### config.mk
export PLATFORM = ihp-sg13g2
export DESIGN_NAME = zx_vram_arbiter
export DESIGN_NICKNAME = d
export VERILOG_FILES = /design/src/rtl/zx_vram_pkg.sv /design/src/rtl/zx_wr_fifo.sv /design/src/rtl/zx_vram_arbiter.sv
export SDC_FILE = /design/constraint.sdc
export NUM_CORES = 1
export LEC_CHECK = 0
export BUFFER_PORTS_ARGS = -buffer_cell sg13g2_buf_2
export CORE_MARGIN = 20
export CORE_UTILIZATION = 25
export CTS_CLUSTER_SIZE = 4
export DETAILED_ROUTE_END_ITERATION = 6
export PLACE_DENSITY_LB_ADDON = 0.05
export SLEW_MARGIN = 15
export SYNTH_ARGS = -nofsm -noshare
export SYNTH_HDL_FRONTEND = slang
export SYNTH_HIERARCHICAL = 1
export SYNTH_SLANG_ARGS = --single-unit
### constraint.sdc
create_clock -name i_clk -period 3.4 [get_ports i_clk]
set_clock_uncertainty 0.05 [all_clocks]
set_input_delay 0 -clock i_clk [delete_from_list [all_inputs] [get_ports i_clk]]
set_output_delay 0 -clock i_clk [all_outputs]
set_load 0.02 [all_outputs]
### src/rtl/zx_vram_pkg.sv
// ---------------------------------------------------------------------------
// zx_vram_pkg
//
// Shared definitions for the ZX display VRAM arbiter:
//   - the default CPU address window that maps onto video RAM
//   - video RAM geometry (bitmap size, attribute area base offset)
//   - the arbiter FSM state type
//   - the CPU write-buffer entry layout
//   - a small helper that tests a CPU address against an inclusive window
// ---------------------------------------------------------------------------
package zx_vram_pkg;

    // Default CPU window onto VRAM (inclusive on both ends).
    localparam logic [15:0] VRAM_BASE = 16'h4000;
    localparam logic [15:0] VRAM_TOP  = 16'h5AFF;

    // 6144 bitmap bytes followed by 768 attribute bytes.
    localparam int unsigned VRAM_SIZE = 6912;
    localparam logic [12:0] ATTR_BASE = 13'h1800;

    // Width of a VRAM offset as seen on the memory port.
    localparam int unsigned OFFSET_W  = 13;

    // Memory-port owner for the current cycle.
    //   ST_VPIX  : pixel byte address on the port, request acknowledged
    //   ST_VATTR : attribute byte address on the port, pixel byte returns
    //   ST_VCAP  : attribute byte returns, port idle
    //   ST_CWR   : one buffered CPU write drains to VRAM
    typedef enum logic [2:0] {
        ST_IDLE  = 3'd0,
        ST_VPIX  = 3'd1,
        ST_VATTR = 3'd2,
        ST_VCAP  = 3'd3,
        ST_CWR   = 3'd4
    } state_t;

    // One buffered CPU write: VRAM offset plus data byte.
    typedef struct packed {
        logic [OFFSET_W-1:0] offset;
        logic [7:0]          data;
    } wr_entry_t;

    // True when addr lies in base..top inclusive.
    function automatic logic in_window(input logic [15:0] addr,
                                       input logic [15:0] base,
                                       input logic [15:0] top);
        return (addr >= base) && (addr <= top);
    endfunction

endpackage : zx_vram_pkg

### src/rtl/zx_wr_fifo.sv
// ---------------------------------------------------------------------------
// zx_wr_fifo
//
// Synchronous FIFO that buffers CPU writes until the arbiter grants them a
// memory slot. Full/empty come from an occupancy counter. A push while full
// is accepted only when a pop happens in the same cycle; the head is read
// combinationally before the edge, so the slot being vacated can be reused.
//
// Parameters
//   DEPTH  number of entries (power of two, 2..16)
//   WIDTH  entry width in bits
//
// Ports
//   i_clk    system clock, rising edge
//   i_rst    synchronous active-high reset, empties the FIFO
//   i_push   write request (ignored when full unless popping)
//   i_pop    read request (ignored when empty)
//   i_wdata  entry to push
//   o_rdata  head entry (valid while !o_empty)
//   o_full   DEPTH entries held
//   o_empty  no entries held
//   o_count  current occupancy 0..DEPTH
// ---------------------------------------------------------------------------
module zx_wr_fifo #(
    parameter int unsigned DEPTH = 4,
    parameter int unsigned WIDTH = 21,
    localparam int unsigned PTR_W = $clog2(DEPTH),
    localparam int unsigned CNT_W = $clog2(DEPTH) + 1
) (
    input  logic             i_clk,
    input  logic             i_rst,
    input  logic             i_push,
    input  logic             i_pop,
    input  logic [WIDTH-1:0] i_wdata,
    output logic [WIDTH-1:0] o_rdata,
    output logic             o_full,
    output logic             o_empty,
    output logic [CNT_W-1:0] o_count
);

    logic [WIDTH-1:0] r_mem [DEPTH];
    logic [PTR_W-1:0] r_wr_ptr;
    logic [PTR_W-1:0] r_rd_ptr;
    logic [CNT_W-1:0] r_count;

    logic w_do_push;
    logic w_do_pop;

    assign o_full    = (r_count == CNT_W'(DEPTH));
    assign o_empty   = (r_count == '0);
    assign o_count   = r_count;
    assign o_rdata   = r_mem[r_rd_ptr];

    assign w_do_pop  = i_pop && !o_empty;
    assign w_do_push = i_push && (!o_full || w_do_pop);

    // NOTE: state registers use non-blocking assignment so every flop samples
    // the pre-edge values of its neighbours, independent of process order.
    always_ff @(posedge i_clk) begin
        if (i_rst) begin
            r_wr_ptr <= '0;
            r_rd_ptr <= '0;
            r_count  <= '0;
        end else begin
            // Pointers wrap naturally because DEPTH is a power of two.
            if (w_do_push) r_wr_ptr <= r_wr_ptr + PTR_W'(1);
            if (w_do_pop)  r_rd_ptr <= r_rd_ptr + PTR_W'(1);
            r_count <= r_count + CNT_W'(w_do_push) - CNT_W'(w_do_pop);
        end
    end

    // NOTE: the storage array has no reset; an entry is only ever read once
    // r_count says it was written, so clearing it would just cost flops.
    always_ff @(posedge i_clk) begin
        if (w_do_push) r_mem[r_wr_ptr] <= i_wdata;
    end

endmodule : zx_wr_fifo

### src/rtl/zx_vram_arbiter.sv
// ---------------------------------------------------------------------------
// zx_vram_arbiter
//
// Shares one single-port VRAM between the video scanner and buffered Z80
// writes. A video cell fetch takes three cycles (pixel read, attribute read,
// attribute capture) and its bytes are presented one cycle later. CPU writes
// that fall inside the VRAM window are queued and drained one per CWR slot;
// after a fetch finds writes pending, exactly one write runs before the next
// fetch, so the CPU is never starved by a continuously requesting scanner.
//
// Parameters
//   FIFO_DEPTH  CPU write entries buffered (power of two, 2..16)
//   VRAM_BASE   first CPU address mapped to VRAM
//   VRAM_TOP    last CPU address mapped to VRAM
//
// Ports
//   i_clk            system clock, rising edge
//   i_rst            synchronous active-high reset
//   i_vid_req        scanner requests one cell fetch; held until o_vid_ack
//   i_vid_pix_addr   VRAM offset of the pixel byte
//   i_vid_attr_addr  VRAM offset of the attribute byte
//   o_vid_ack        one-cycle pulse, request accepted, addresses sampled
//   o_vid_pix        fetched pixel byte, valid with o_vid_valid
//   o_vid_attr       fetched attribute byte, valid with o_vid_valid
//   o_vid_valid      one-cycle pulse, fetched bytes valid
//   i_cpu_wr_stb     one-cycle pulse, synchronized Z80 write detected
//   i_cpu_addr       Z80 write address
//   i_cpu_data       Z80 write data
//   o_cpu_overflow   sticky, an in-window write was dropped
//   o_wr_toggle      inverts on every VRAM write performed
//   o_mem_addr       VRAM address
//   o_mem_we         VRAM write enable
//   o_mem_wdata      VRAM write data
//   i_mem_rdata      VRAM read data, one cycle after the address
// ---------------------------------------------------------------------------
module zx_vram_arbiter #(
    parameter int unsigned FIFO_DEPTH = 4,
    parameter logic [15:0] VRAM_BASE  = zx_vram_pkg::VRAM_BASE,
    parameter logic [15:0] VRAM_TOP   = zx_vram_pkg::VRAM_TOP
) (
    input  logic        i_clk,
    input  logic        i_rst,

    input  logic        i_vid_req,
    input  logic [12:0] i_vid_pix_addr,
    input  logic [12:0] i_vid_attr_addr,
    output logic        o_vid_ack,
    output logic [7:0]  o_vid_pix,
    output logic [7:0]  o_vid_attr,
    output logic        o_vid_valid,

    input  logic        i_cpu_wr_stb,
    input  logic [15:0] i_cpu_addr,
    input  logic [7:0]  i_cpu_data,
    output logic        o_cpu_overflow,
    output logic        o_wr_toggle,

    output logic [12:0] o_mem_addr,
    output logic        o_mem_we,
    output logic [7:0]  o_mem_wdata,
    input  logic [7:0]  i_mem_rdata
);

    import zx_vram_pkg::*;

    localparam int unsigned CNT_W   = $clog2(FIFO_DEPTH) + 1;
    localparam int unsigned ENTRY_W = $bits(wr_entry_t);

    // ---------------------------------------------------------------------
    // Registers
    // ---------------------------------------------------------------------
    state_t      r_state;
    logic [12:0] r_attr_addr;
    logic [7:0]  r_vid_pix;
    logic [7:0]  r_vid_attr;
    logic        r_vid_valid;
    logic        r_overflow;
    logic        r_wr_toggle;

    // ---------------------------------------------------------------------
    // Combinational nets
    // ---------------------------------------------------------------------
    state_t               w_next_state;
    logic                 w_in_range;
    logic                 w_push_req;
    logic                 w_pop;
    logic                 w_drop;
    wr_entry_t            w_push_entry;
    wr_entry_t            w_head;
    logic [ENTRY_W-1:0]   w_fifo_rdata;
    logic                 w_fifo_full;
    logic                 w_fifo_empty;
    logic [CNT_W-1:0]     w_fifo_count;

    // ---------------------------------------------------------------------
    // CPU write capture
    // ---------------------------------------------------------------------
    assign w_in_range          = in_window(i_cpu_addr, VRAM_BASE, VRAM_TOP);
    assign w_push_req          = i_cpu_wr_stb && w_in_range;
    assign w_push_entry.offset = OFFSET_W'(i_cpu_addr - VRAM_BASE);
    assign w_push_entry.data   = i_cpu_data;

    // A pop only ever happens in CWR, which is entered with the FIFO
    // non-empty, so w_pop is the real pop that frees a slot this cycle.
    assign w_drop = w_push_req && w_fifo_full && !w_pop;

    zx_wr_fifo #(
        .DEPTH (FIFO_DEPTH),
        .WIDTH (ENTRY_W)
    ) u_wr_fifo (
        .i_clk   (i_clk),
        .i_rst   (i_rst),
        .i_push  (w_push_req),
        .i_pop   (w_pop),
        .i_wdata (w_push_entry),
        .o_rdata (w_fifo_rdata),
        .o_full  (w_fifo_full),
        .o_empty (w_fifo_empty),
        .o_count (w_fifo_count)
    );

    assign w_head = wr_entry_t'(w_fifo_rdata);

    // ---------------------------------------------------------------------
    // Arbiter FSM: next state and memory-port drive
    // ---------------------------------------------------------------------
    // NOTE: every signal written here gets a default before the case, so no
    // path can leave it unassigned and infer a latch.
    always_comb begin
        w_next_state = r_state;
        o_vid_ack    = 1'b0;
        o_mem_addr   = '0;
        o_mem_we     = 1'b0;
        o_mem_wdata  = '0;
        w_pop        = 1'b0;

        case (r_state)
            ST_IDLE: begin
                if (i_vid_req)          w_next_state = ST_VPIX;
                else if (!w_fifo_empty) w_next_state = ST_CWR;
            end

            ST_VPIX: begin
                o_vid_ack    = 1'b1;
                o_mem_addr   = i_vid_pix_addr;
                w_next_state = ST_VATTR;
            end

            ST_VATTR: begin
                o_mem_addr   = r_attr_addr;
                w_next_state = ST_VCAP;
            end

            ST_VCAP: begin
                // Pending writes get the slot before the scanner's next fetch.
                if (!w_fifo_empty)  w_next_state = ST_CWR;
                else if (i_vid_req) w_next_state = ST_VPIX;
                else                w_next_state = ST_IDLE;
            end

            ST_CWR: begin
                o_mem_addr  = w_head.offset;
                o_mem_wdata = w_head.data;
                o_mem_we    = 1'b1;
                w_pop       = 1'b1;
                // Occupancy is the pre-pop count; more than one entry means
                // something is still queued after this write.
                if (i_vid_req)                      w_next_state = ST_VPIX;
                else if (w_fifo_count > CNT_W'(1))  w_next_state = ST_CWR;
                else                                w_next_state = ST_IDLE;
            end

            default: w_next_state = ST_IDLE;
        endcase
    end

    // ---------------------------------------------------------------------
    // State, fetch data path and status flags
    // ---------------------------------------------------------------------
    always_ff @(posedge i_clk) begin
        if (i_rst) begin
            r_state     <= ST_IDLE;
            r_attr_addr <= '0;
            r_vid_pix   <= '0;
            r_vid_attr  <= '0;
            r_vid_valid <= 1'b0;
            r_overflow  <= 1'b0;
            r_wr_toggle <= 1'b0;
        end else begin
            r_state <= w_next_state;

            // The scanner may move its addresses once acked, so the
            // attribute address is held for the following cycle.
            if (r_state == ST_VPIX) r_attr_addr <= i_vid_attr_addr;

            // Read data trails the address by one cycle.
            if (r_state == ST_VATTR) r_vid_pix  <= i_mem_rdata;
            if (r_state == ST_VCAP)  r_vid_attr <= i_mem_rdata;

            r_vid_valid <= (r_state == ST_VCAP);

            if (w_drop) r_overflow  <= 1'b1;
            if (w_pop)  r_wr_toggle <= ~r_wr_toggle;
        end
    end

    assign o_vid_pix      = r_vid_pix;
    assign o_vid_attr     = r_vid_attr;
    assign o_vid_valid    = r_vid_valid;
    assign o_cpu_overflow = r_overflow;
    assign o_wr_toggle    = r_wr_toggle;

endmodule : zx_vram_arbiter

==> metrics.txt, run 1 <==
Port-buffer cells 103; routed length per instance 28.4 µm; Yosys top cell by area dfrbpq_1; FF+latch count, synth 128; placed insts 715; Die W 251 µm; WL final 23100 µm; die height 251 µm; WHS 0.0327 ns; Seq/Total Area, Yosys 0.564; Metal4 Wirelength 36 µm; final instance area 15000 µm²; cells along the critical path dlygate4sd3_1 -> buf_2 -> a21oi_1 -> nor2_1 -> nor4_1 -> dlygate4sd3_1 -> buf_1 -> o21ai_1 -> nor3_2 -> buf_1 -> mux2_1; WP buf/inv 5; Area contributors post-synth dfrbpq_1 (56%), mux2_1 (14%), mux4_1 (7.2%); RSZ-0062 raised after global routing no; first-pass GRT wire length 35000 µm; maxcap violations 0; Final Critical Period 2.34 ns; Non-Filler Instances 813; Final nets 877; RePlAce Congestion 0.488; failing checks fanout limit; Leak 1900 nW; ant diodes 0; Synth top cells by count dfrbpq_1 (128), mux2_1 (84), nand2_1 (68); gr ovfl total 0; drt drc 0; Worst Path Max Fanout 8; Via-to-Cell Ratio 5.26; drt pass-1 iters 6; 1st-iter DRT viols 111; Area growth syn-to-layout 35.0%; period utilisation layout 0.688; row count 55; All-Layer GR Usage 0.0499; Ys Warns 4; Worst-Skew Late Latency 0.37 ns; hold crit path type primary input to flip-flop; Power per Cell Area 305 nW/µm²; share of layout cells above drive strength 1 0.214; clock tree root buffer cell buf_8; pre-CTS setup slack 1.37 ns; Rel. slew slack 0.821; count of cell types in the netlist 37; Initial Utilization 0.254; CTS max path bufs 3; Worst Path Required 3.60 ns; status finished, violations left; slowest library cell on the worst path dlygate4sd3_1; final setup vio count 0; slowest stage delay, CP 0.44 ns; Post-DRT Antenna Nets 0; Crit path max-delay family buffers and inverters; max-fanout violation count 1; number of global-route vias before repair 4846; Detailed Place HPWL 17500 µm; WS Path Type primary input to flip-flop; WP data arrival 2.54 ns; initial antenna violation count 0; Reg2Reg Setup Slack 1.41 ns; CTS Sinks 128; core footprint 43800 µm²; most numerous cell in the Yosys netlist dfrbpq_1; CTS tree done; num tapcells 0; Worst Tran Pin Value 0.448 ns; wl on Metal2 11600 µm; Cells after Synth 480; via count 4273; I/O pin count 104; utilization after layout 0.343; Worst VDD drop 4.09 mV; Final Hold Viols 0; DR WL Metal3 11500 µm; DP Area 12700 µm²; Final TNS setup 0 ns; Synth Flop Type dfrbpq_1; clk slew on worst S/H paths 0.02 ns; DIE AREA 63000 µm²; Critical Path Start Type primary input; largest net degree at the start of global routing 17; top cell type's share of synthesized area 0.564; Worst Setup End Kind flip-flop; post-route setup slack 1.06 ns; CTS H-tree lvls 5; fin. max-slew vios 0; total power 4.58 mW; cell area after synthesis 11100 µm²; syn avg cell area 23.2 µm²; Peak Freq 427 MHz; number of buffers created by CTS 49
-- metal layers --
layer   share of wire  global-route usage
Metal2           0.50               0.114
Metal4         0.0016                   0
Metal3           0.50              0.0879
Metal5              0                   0
-- report_power, final --
group	internal, mW	total [mW]	switching (mW)
Combinational	0.200	0.382	0.182
Sequential	2.20	2.25	0.0450
Clock	1.39	1.95	0.560
-- layout by cell type (no fill, tap or decap), drive strengths merged --
cell / n
inv: 6
nand2b: 4
tiehi: 128
o21ai: 17
nand3b: 1
a22oi: 14
dlygate4sd3: 49
nor2b: 6
mux2: 84
nand2: 76
dfrbpq: 128
mux4: 21
nand3: 2
a21oi: 35
a21o: 2
and3: 1
or3: 1
xnor2: 5
buf: 188
or2: 1
a221oi: 1
xor2: 2
nor3: 7
nor4: 3
nor2: 18
and4: 1
and2: 12
-- logic make-up (layout without fill, tap and decap cells) --
kind of cell	Yosys count	in the layout	synth area share
and+or+nand+nor	133	133	0.100
DFF	128	128	0.564
muxes	105	105	0.209
AOI/OAI and AO/OA	69	69	0.0626
buffers and inverters	36	243	0.0537
xor gates and xnor gates	7	7	0.00914
other	2	128	0.00131
-- path summary, 6_finish.rpt --
check                 startpoint                    end  depth (start not counted)
setup / recovery   i_cpu_addr[8]  u_wr_fifo/r_mem[2][7]                         11
hold / removal    i_cpu_addr[13]  u_wr_fifo/r_wr_ptr[1]                          6
setup reg to reg      r_state[2]  u_wr_fifo/r_mem[2][7]                          7
hold reg to reg    o_vid_attr[0]          o_vid_attr[0]                          2
-- registers in the layout (all words and copies together) (netlist names), named ones only --
register            cells
o_vid_attr              8
o_wr_toggle             1
o_vid_valid             1
u_wr_fifo/o_count       3
u_wr_fifo/r_mem        84
r_attr_addr            13
u_wr_fifo/r_rd_ptr      2
u_wr_fifo/r_wr_ptr      2
o_vid_pix               8
o_cpu_overflow          1
r_state                 3
-- what timing repair did --
action                                 CTS  global route
hold buffers                            49             0
resized for setup                        0             0
endpoints found under the hold margin  126             0
setup buffers                            0             0
-- area by class of cell --
type,instances,area [µm²]
Clock buffer,49,1500
Tie cell,128,929
Inverter,6,74.4
Multi-Input combinational cell,314,4240
Timing Repair Buffer,188,2000
Sequential cell,128,6270
Fill cell,2809,28800
-- tightest hold or removal path, delay by kind of cell --
family,cells,cell delay [ns]
AOI/OAI and AO/OA,1,0.10
buffers and inverters,1,0.05
xor gates and xnor gates,1,0.10
and+or+nand+nor,3,0.16
Note: power is estimated with default switching activity, not from simulation.
==> run 2: changes to the inputs <==
ABC_AREA = 1   (was default)
clock period = 2.2 ns   (was 3.4 ns; I/O delays follow)
==> run 2 against run 1 <==
The run still ends with fanout limit unresolved. Register-to-register slack got worse by 0.92 ns. Synthesized cell count increased by 46%. Area after synthesis increased by 0.18%. Hold slack improved by 0.020 ns. Critical path depth decreased by 2. Global-route usage increased by 0.60 points. Clock power increased by 56%. Final cell count increased by 28%. Setup slack got worse by 0.61 ns. Via count increased by 27%. Sequential power increased by 53%. Critical path type is now flip-flop to output port. Critical endpoint is now o_mem_addr[11].
==> metrics.txt, run 2 <==
status finished, violations left; failing checks fanout limit; Final Critical Period 1.75 ns; I/O pin count 104; placed insts 947; Detailed Place HPWL 20200 µm; largest net degree at the start of global routing 17; CTS max path bufs 3; RSZ-0062 raised after global routing no; Synth Flop Type dfrbpq_1; Area contributors post-synth dfrbpq_1 (56%), nand2_1 (11%), o21ai_1 (9.4%); RePlAce Congestion 0.529; Worst Setup End Kind output port; DIE AREA 63000 µm²; Worst Path Required 2.15 ns; Port-buffer cells 103; slowest stage delay, CP 0.30 ns; Worst Tran Pin Value 0.569 ns; most frequent cells in the layout nand2_1 (172), dfrbpq_1 (128), tiehi (128); slowest library cell on the worst path nand2_1; Cells after Synth 700; drt pass-1 iters 4; Worst-Skew Late Latency 0.37 ns; routed length per instance 24.8 µm; clock tree root buffer cell buf_8; Ys Warns 4; Area growth syn-to-layout 36.5%; hold crit path type primary input to flip-flop; Regs by FF count u_wr_fifo/r_mem (84), r_attr_addr (13); max-fanout violation count 1; Worst Path Max Fanout 8; clk slew on worst S/H paths 0.03 ns; WP data arrival 1.70 ns; via count 5444; Largest Register u_wr_fifo/r_mem; CTS H-tree lvls 5; syn avg cell area 15.9 µm²; Yosys top cell by area dfrbpq_1; period utilisation layout 0.796; share of layout cells above drive strength 1 0.169; maxcap violations 0; die height 251 µm; number of buffers created by CTS 49; row count 55; beginning of the critical path r_state[0]; WL final 25900 µm; # Post-CTS Setup Buffers 0; count of cell types in the netlist 27; Final TNS setup 0 ns; Leak 1870 nW; Final Hold Viols 0; drt drc 0; gr ovfl total 0; Critical Path Start Type flip-flop; Power per Cell Area 460 nW/µm²; top cell type's share of synthesized area 0.563; CTS Sinks 128; core footprint 43800 µm²; Via-to-Cell Ratio 5.21; CTS tree done; most numerous cell in the Yosys netlist nand2_1; first-pass GRT wire length 39900 µm; ant diodes 0; Rel. slew slack 0.773; max reg flops 84; commonest non-fill, non-tap cell in the layout nand2_1; WS Path Type flip-flop to output port; FF+latch count, synth 128; Post-DRT Antenna Nets 0; RR Startpoint r_state[2]; Die W 251 µm; final setup vio count 0; Initial Utilization 0.254; Non-Filler Instances 1044; initial antenna violation count 0; Worst Min Path Start i_cpu_addr[15]; Seq/Total Area, Yosys 0.563; Worst VDD drop 20.3 mV; num tapcells 0; Metal4 Wirelength 106 µm; number of global-route vias before repair 5974; DR WL Metal3 12600 µm; cell area after synthesis 11100 µm²; cells along the critical path inv_4 -> nor2_1 -> nand2_1 -> inv_4 -> buf_1 -> buf_1 -> nand2_1 -> nand3_1 -> buf_2; All-Layer GR Usage 0.0559; fin. max-slew vios 0; Final nets 1108; wl on Metal2 13200 µm; Peak Freq 571 MHz; Synth top cells by count nand2_1 (172), dfrbpq_1 (128), o21ai_1 (115); 1st-iter DRT viols 142
-- run 2: changes by cell type in the layout (fill, tap and decap cells not counted), sizes merged, moves of 8 or more --
cell / previous run / this run
a21oi: 35 / 75
a22oi: 14 / 22
and2: 12 / 3
buf: 188 / 213
inv: 6 / 67
mux2: 84 / 0
mux4: 21 / 0
nand2: 76 / 183
nand3: 2 / 23
o21ai: 17 / 115
-- run 2: logic make-up (layout without fill, tap and decap cells) --
kind of cell    count (synthesis)  count (layout)  synth area share
buf+inv                       110             328            0.0810
compound gates                212             212             0.177
other cells                     2             128           0.00130
xor+xnor                        3               3           0.00391
flops                         128             128             0.563
simple gates                  245             245             0.174
-- run 2: per-layer routing --
metal / part of all wire / up-vias / GRT usage
Metal5: 0 / - / 0
Metal3: 0.48 / 33 / 0.100
Metal4: 0.0041 / 0 / 0
Metal2: 0.51 / 2438 / 0.125
Metal1: - / 2973 / -
-- run 2: final timing paths --
| check | end | slack (ns) | cells after the start |
|---|---|---|---|
| worst max-delay path | o_mem_addr[11] | 0.45 | 9 |
| worst min-delay path | u_wr_fifo/r_wr_ptr[0] | 0.05 | 7 |
| worst max register to register | u_wr_fifo/r_mem[2][10] | 0.49 | 7 |
| worst min register to register | r_attr_addr[0] | 0.23 | 2 |
-- run 2: where the power goes --
part           internal (mW)  switching [mW]
sequential              3.38          0.0634
clock                   2.15           0.888
combinational          0.225           0.285
total                   5.76            1.24
-- run 2: final cells by class --
type / instances / area [µm²]
multi-input cells: 460 / 3950
clock buffers: 49 / 1500
tie cells: 128 / 929
flip-flops and latches: 128 / 6270
inverters: 67 / 385
repair buffers: 212 / 2160
fillers: 2888 / 28600
-- run 2: stage by stage --
step	util	worst slack [ns]	hold slack [ns]	area [µm²]	total power, mW
finish	0.347	0.450	0.0523	15200	7.00
global route	0.347	0.249	0.0604	15200	7.26
CTS	0.347	0.364	0.0364	15200	7.07
detailed placement	0.295	0.405	0.122	12900	3.94
global placement	0.295	0.458	0.118	12900	3.93
floorplan	-	0.775	0.00272	12100	3.75
-- run 2: timing repair --
action	CTS	global route
endpoints found under the hold margin	124	0
hold buffers	48	0
gates resized for setup	0	0
-- run 2: worst max-delay path, delay by kind of cell (launching register included) --
kind	cells	cell delay (ns)
and+or+nand+nor	4	0.52
DFF	1	0.22
buffers and inverters	5	0.59
==> run 3: changes to the inputs <==
clock period = 1.5 ns   (was 2.2 ns; I/O delays follow)
==> run 3 against run 2 <==
The flow still finishes with violations (fanout limit). Core utilization is 0.64 points higher. Highest routed layer unchanged. Global-route usage barely moved. Count of clock-buffer cells in the layout unchanged. Power rose by 47%. Flip-flop and latch count unchanged. Non-clock buffer count up 14.
==> metrics.txt, run 3 (same netlist as run 2, synthesis figures left out) <==
All-Layer GR Usage 0.0559; drt drc 0; routed length per instance 24.6 µm; post-route setup slack 0.125 ns; via count 5408; wl on Metal2 13500 µm; number of buffers created by CTS 49; Leak 1850 nW; DIE AREA 63000 µm²; max-fanout violation count 1; initial antenna violation count 0; first-pass GRT wire length 39700 µm; Critical Path Most Common Cell buf_4; maxcap violations 0; WP data arrival 1.32 ns; commonest non-fill, non-tap cell in the layout nand2_1; final setup vio count 0; Crit path max-delay family buffers and inverters; max reg flops 84; period utilisation layout 0.916; RSZ-0062 raised after global routing yes; fin. max-slew vios 0; Critical Path Start Type flip-flop; drt pass-1 iters 4; DR WL Metal3 12500 µm; Regs by FF count u_wr_fifo/r_mem (84), r_attr_addr (13); Die W 251 µm; Area growth syn-to-layout 39.0%; ant diodes 0; Initial Utilization 0.254; pre-CTS setup slack 0.0782 ns; largest net degree at the start of global routing 17; die height 251 µm; Worst Setup End Kind output port; clock tree root buffer cell buf_8; WL final 26100 µm; number of global-route vias before repair 5876; cells along the critical path buf_4 -> buf_4 -> a21oi_1 -> a22oi_1 -> nand2_1 -> nand3_1 -> buf_2; Multi-input gate area 3960 µm²; CTS Sinks 128; gr ovfl total 0; Worst Path Max Fanout 8; clk slew on worst S/H paths 0.02 ns; Worst VDD drop 6.37 mV; hold crit path type primary input to flip-flop; failing checks fanout limit; Via-to-Cell Ratio 5.11; RePlAce Congestion 0.532; placed insts 953; WP buf/inv 3; Final Hold Viols 0; status finished, violations left; Post-DRT Antenna Nets 0; Largest Register u_wr_fifo/r_mem; slowest library cell on the worst path dfrbpq_2; CTS max path bufs 3; Sequential cell area 6270 µm²; Final Critical Period 1.37 ns; core footprint 43800 µm²; I/O pin count 104; CTS H-tree lvls 5; Worst-Skew Late Latency 0.37 ns; Rel. slew slack 0.892; slowest stage delay, CP 0.22 ns; Port-buffer cells 103; 1st-iter DRT viols 124; most frequent cells in the layout nand2_1 (171), tiehi (128), dfrbpq_1 (127); Final nets 1122; Worst Path Required 1.45 ns; fillers 2911; Metal4 Wirelength 67 µm; Peak Freq 727 MHz; num tapcells 0; row count 55; WS Path Type flip-flop to output port; Detailed Place HPWL 20000 µm; Power per Cell Area 664 nW/µm²; CTS tree done; Non-Filler Instances 1058; Worst Tran Pin Value 0.270 ns; share of layout cells above drive strength 1 0.203
-- run 3: cell count changes in the layout (fill, tap and decap cells not counted) --
cell	delta
buf_1	-20
buf_2	+18
buf_4	+14
buf_8	+1
dfrbpq_1	-1
dfrbpq_2	+1
dlygate4sd3_1	+1
inv_1	-4
inv_2	+2
inv_4	+2
nand2_1	-1
nand2_2	+1
-- run 3: metal layers --
metal / part of all wire / track usage / up-vias
Metal5: 0 / 0 / -
Metal3: 0.48 / 0.0993 / 17
Metal4: 0.0026 / 0 / 0
Metal2: 0.52 / 0.127 / 2390
Metal1: - / - / 3001
-- run 3: stage by stage --
stage	util	power [mW]	setup TNS [ns]	instance area (µm²)	hold WS, ns
final	0.354	10.3	0	15500	0.0469
after global routing	0.354	10.7	-0.0578	15500	0.0719
after CTS	0.350	10.4	0	15400	0.0248
after detailed placement	0.297	5.78	0	13000	0.142
after global placement	0.297	5.77	0	13000	0.137
after floorplan	-	5.51	0	12100	0.00272
-- run 3: worst reg2reg max path, stage by stage (launching register included) --
cell and delay [ns]:
dfrbpq_1 0.20, inv_2 0.06, nor3_2 0.14, inv_1 0.09, a21oi_2 0.11, and2_2 0.15, nand2_2 0.12, buf_1 0.10
buf_1 0.11, o21ai_1 0.10
-- run 3: cell type report --
cell class,instances,share of cell area
sequential,128,0.405
timing repair buffer,226,0.157
inverter,67,0.0258
multi-input combinational,460,0.256
clock buffer,49,0.0971
tie,128,0.0600
-- run 3: repair_timing --
item / in CTS / in global routing
endpoints found under the hold margin: 127 / 0
resized for setup: 18 / 23
setup buffers: 0 / 7
hold buffers: 49 / 0
pin swaps: 0 / 2
endpoints found under the setup margin: 21 / 50
-- run 3: path summary, 6_finish.rpt --
check,end,cells past startpoint,start,slack [ns]
hold / removal,u_wr_fifo/o_count[0],7,i_cpu_addr[15],0.05
setup reg to reg,u_wr_fifo/r_mem[3][14],9,r_state[2],0.14
setup / recovery,o_mem_addr[0],7,flip-flop,0.13
hold reg to reg,u_wr_fifo/r_mem[2][1],2,u_wr_fifo/r_mem[2][1],0.24
-- run 3: power by group --
| part | internal (mW) | total [mW] | switching (mW) |
|---|---|---|---|
| Combinational | 0.345 | 0.768 | 0.423 |
| Sequential | 4.96 | 5.05 | 0.0878 |
| Clock | 3.16 | 4.46 | 1.31 |
| Total | 8.46 | 10.3 | 1.82 |
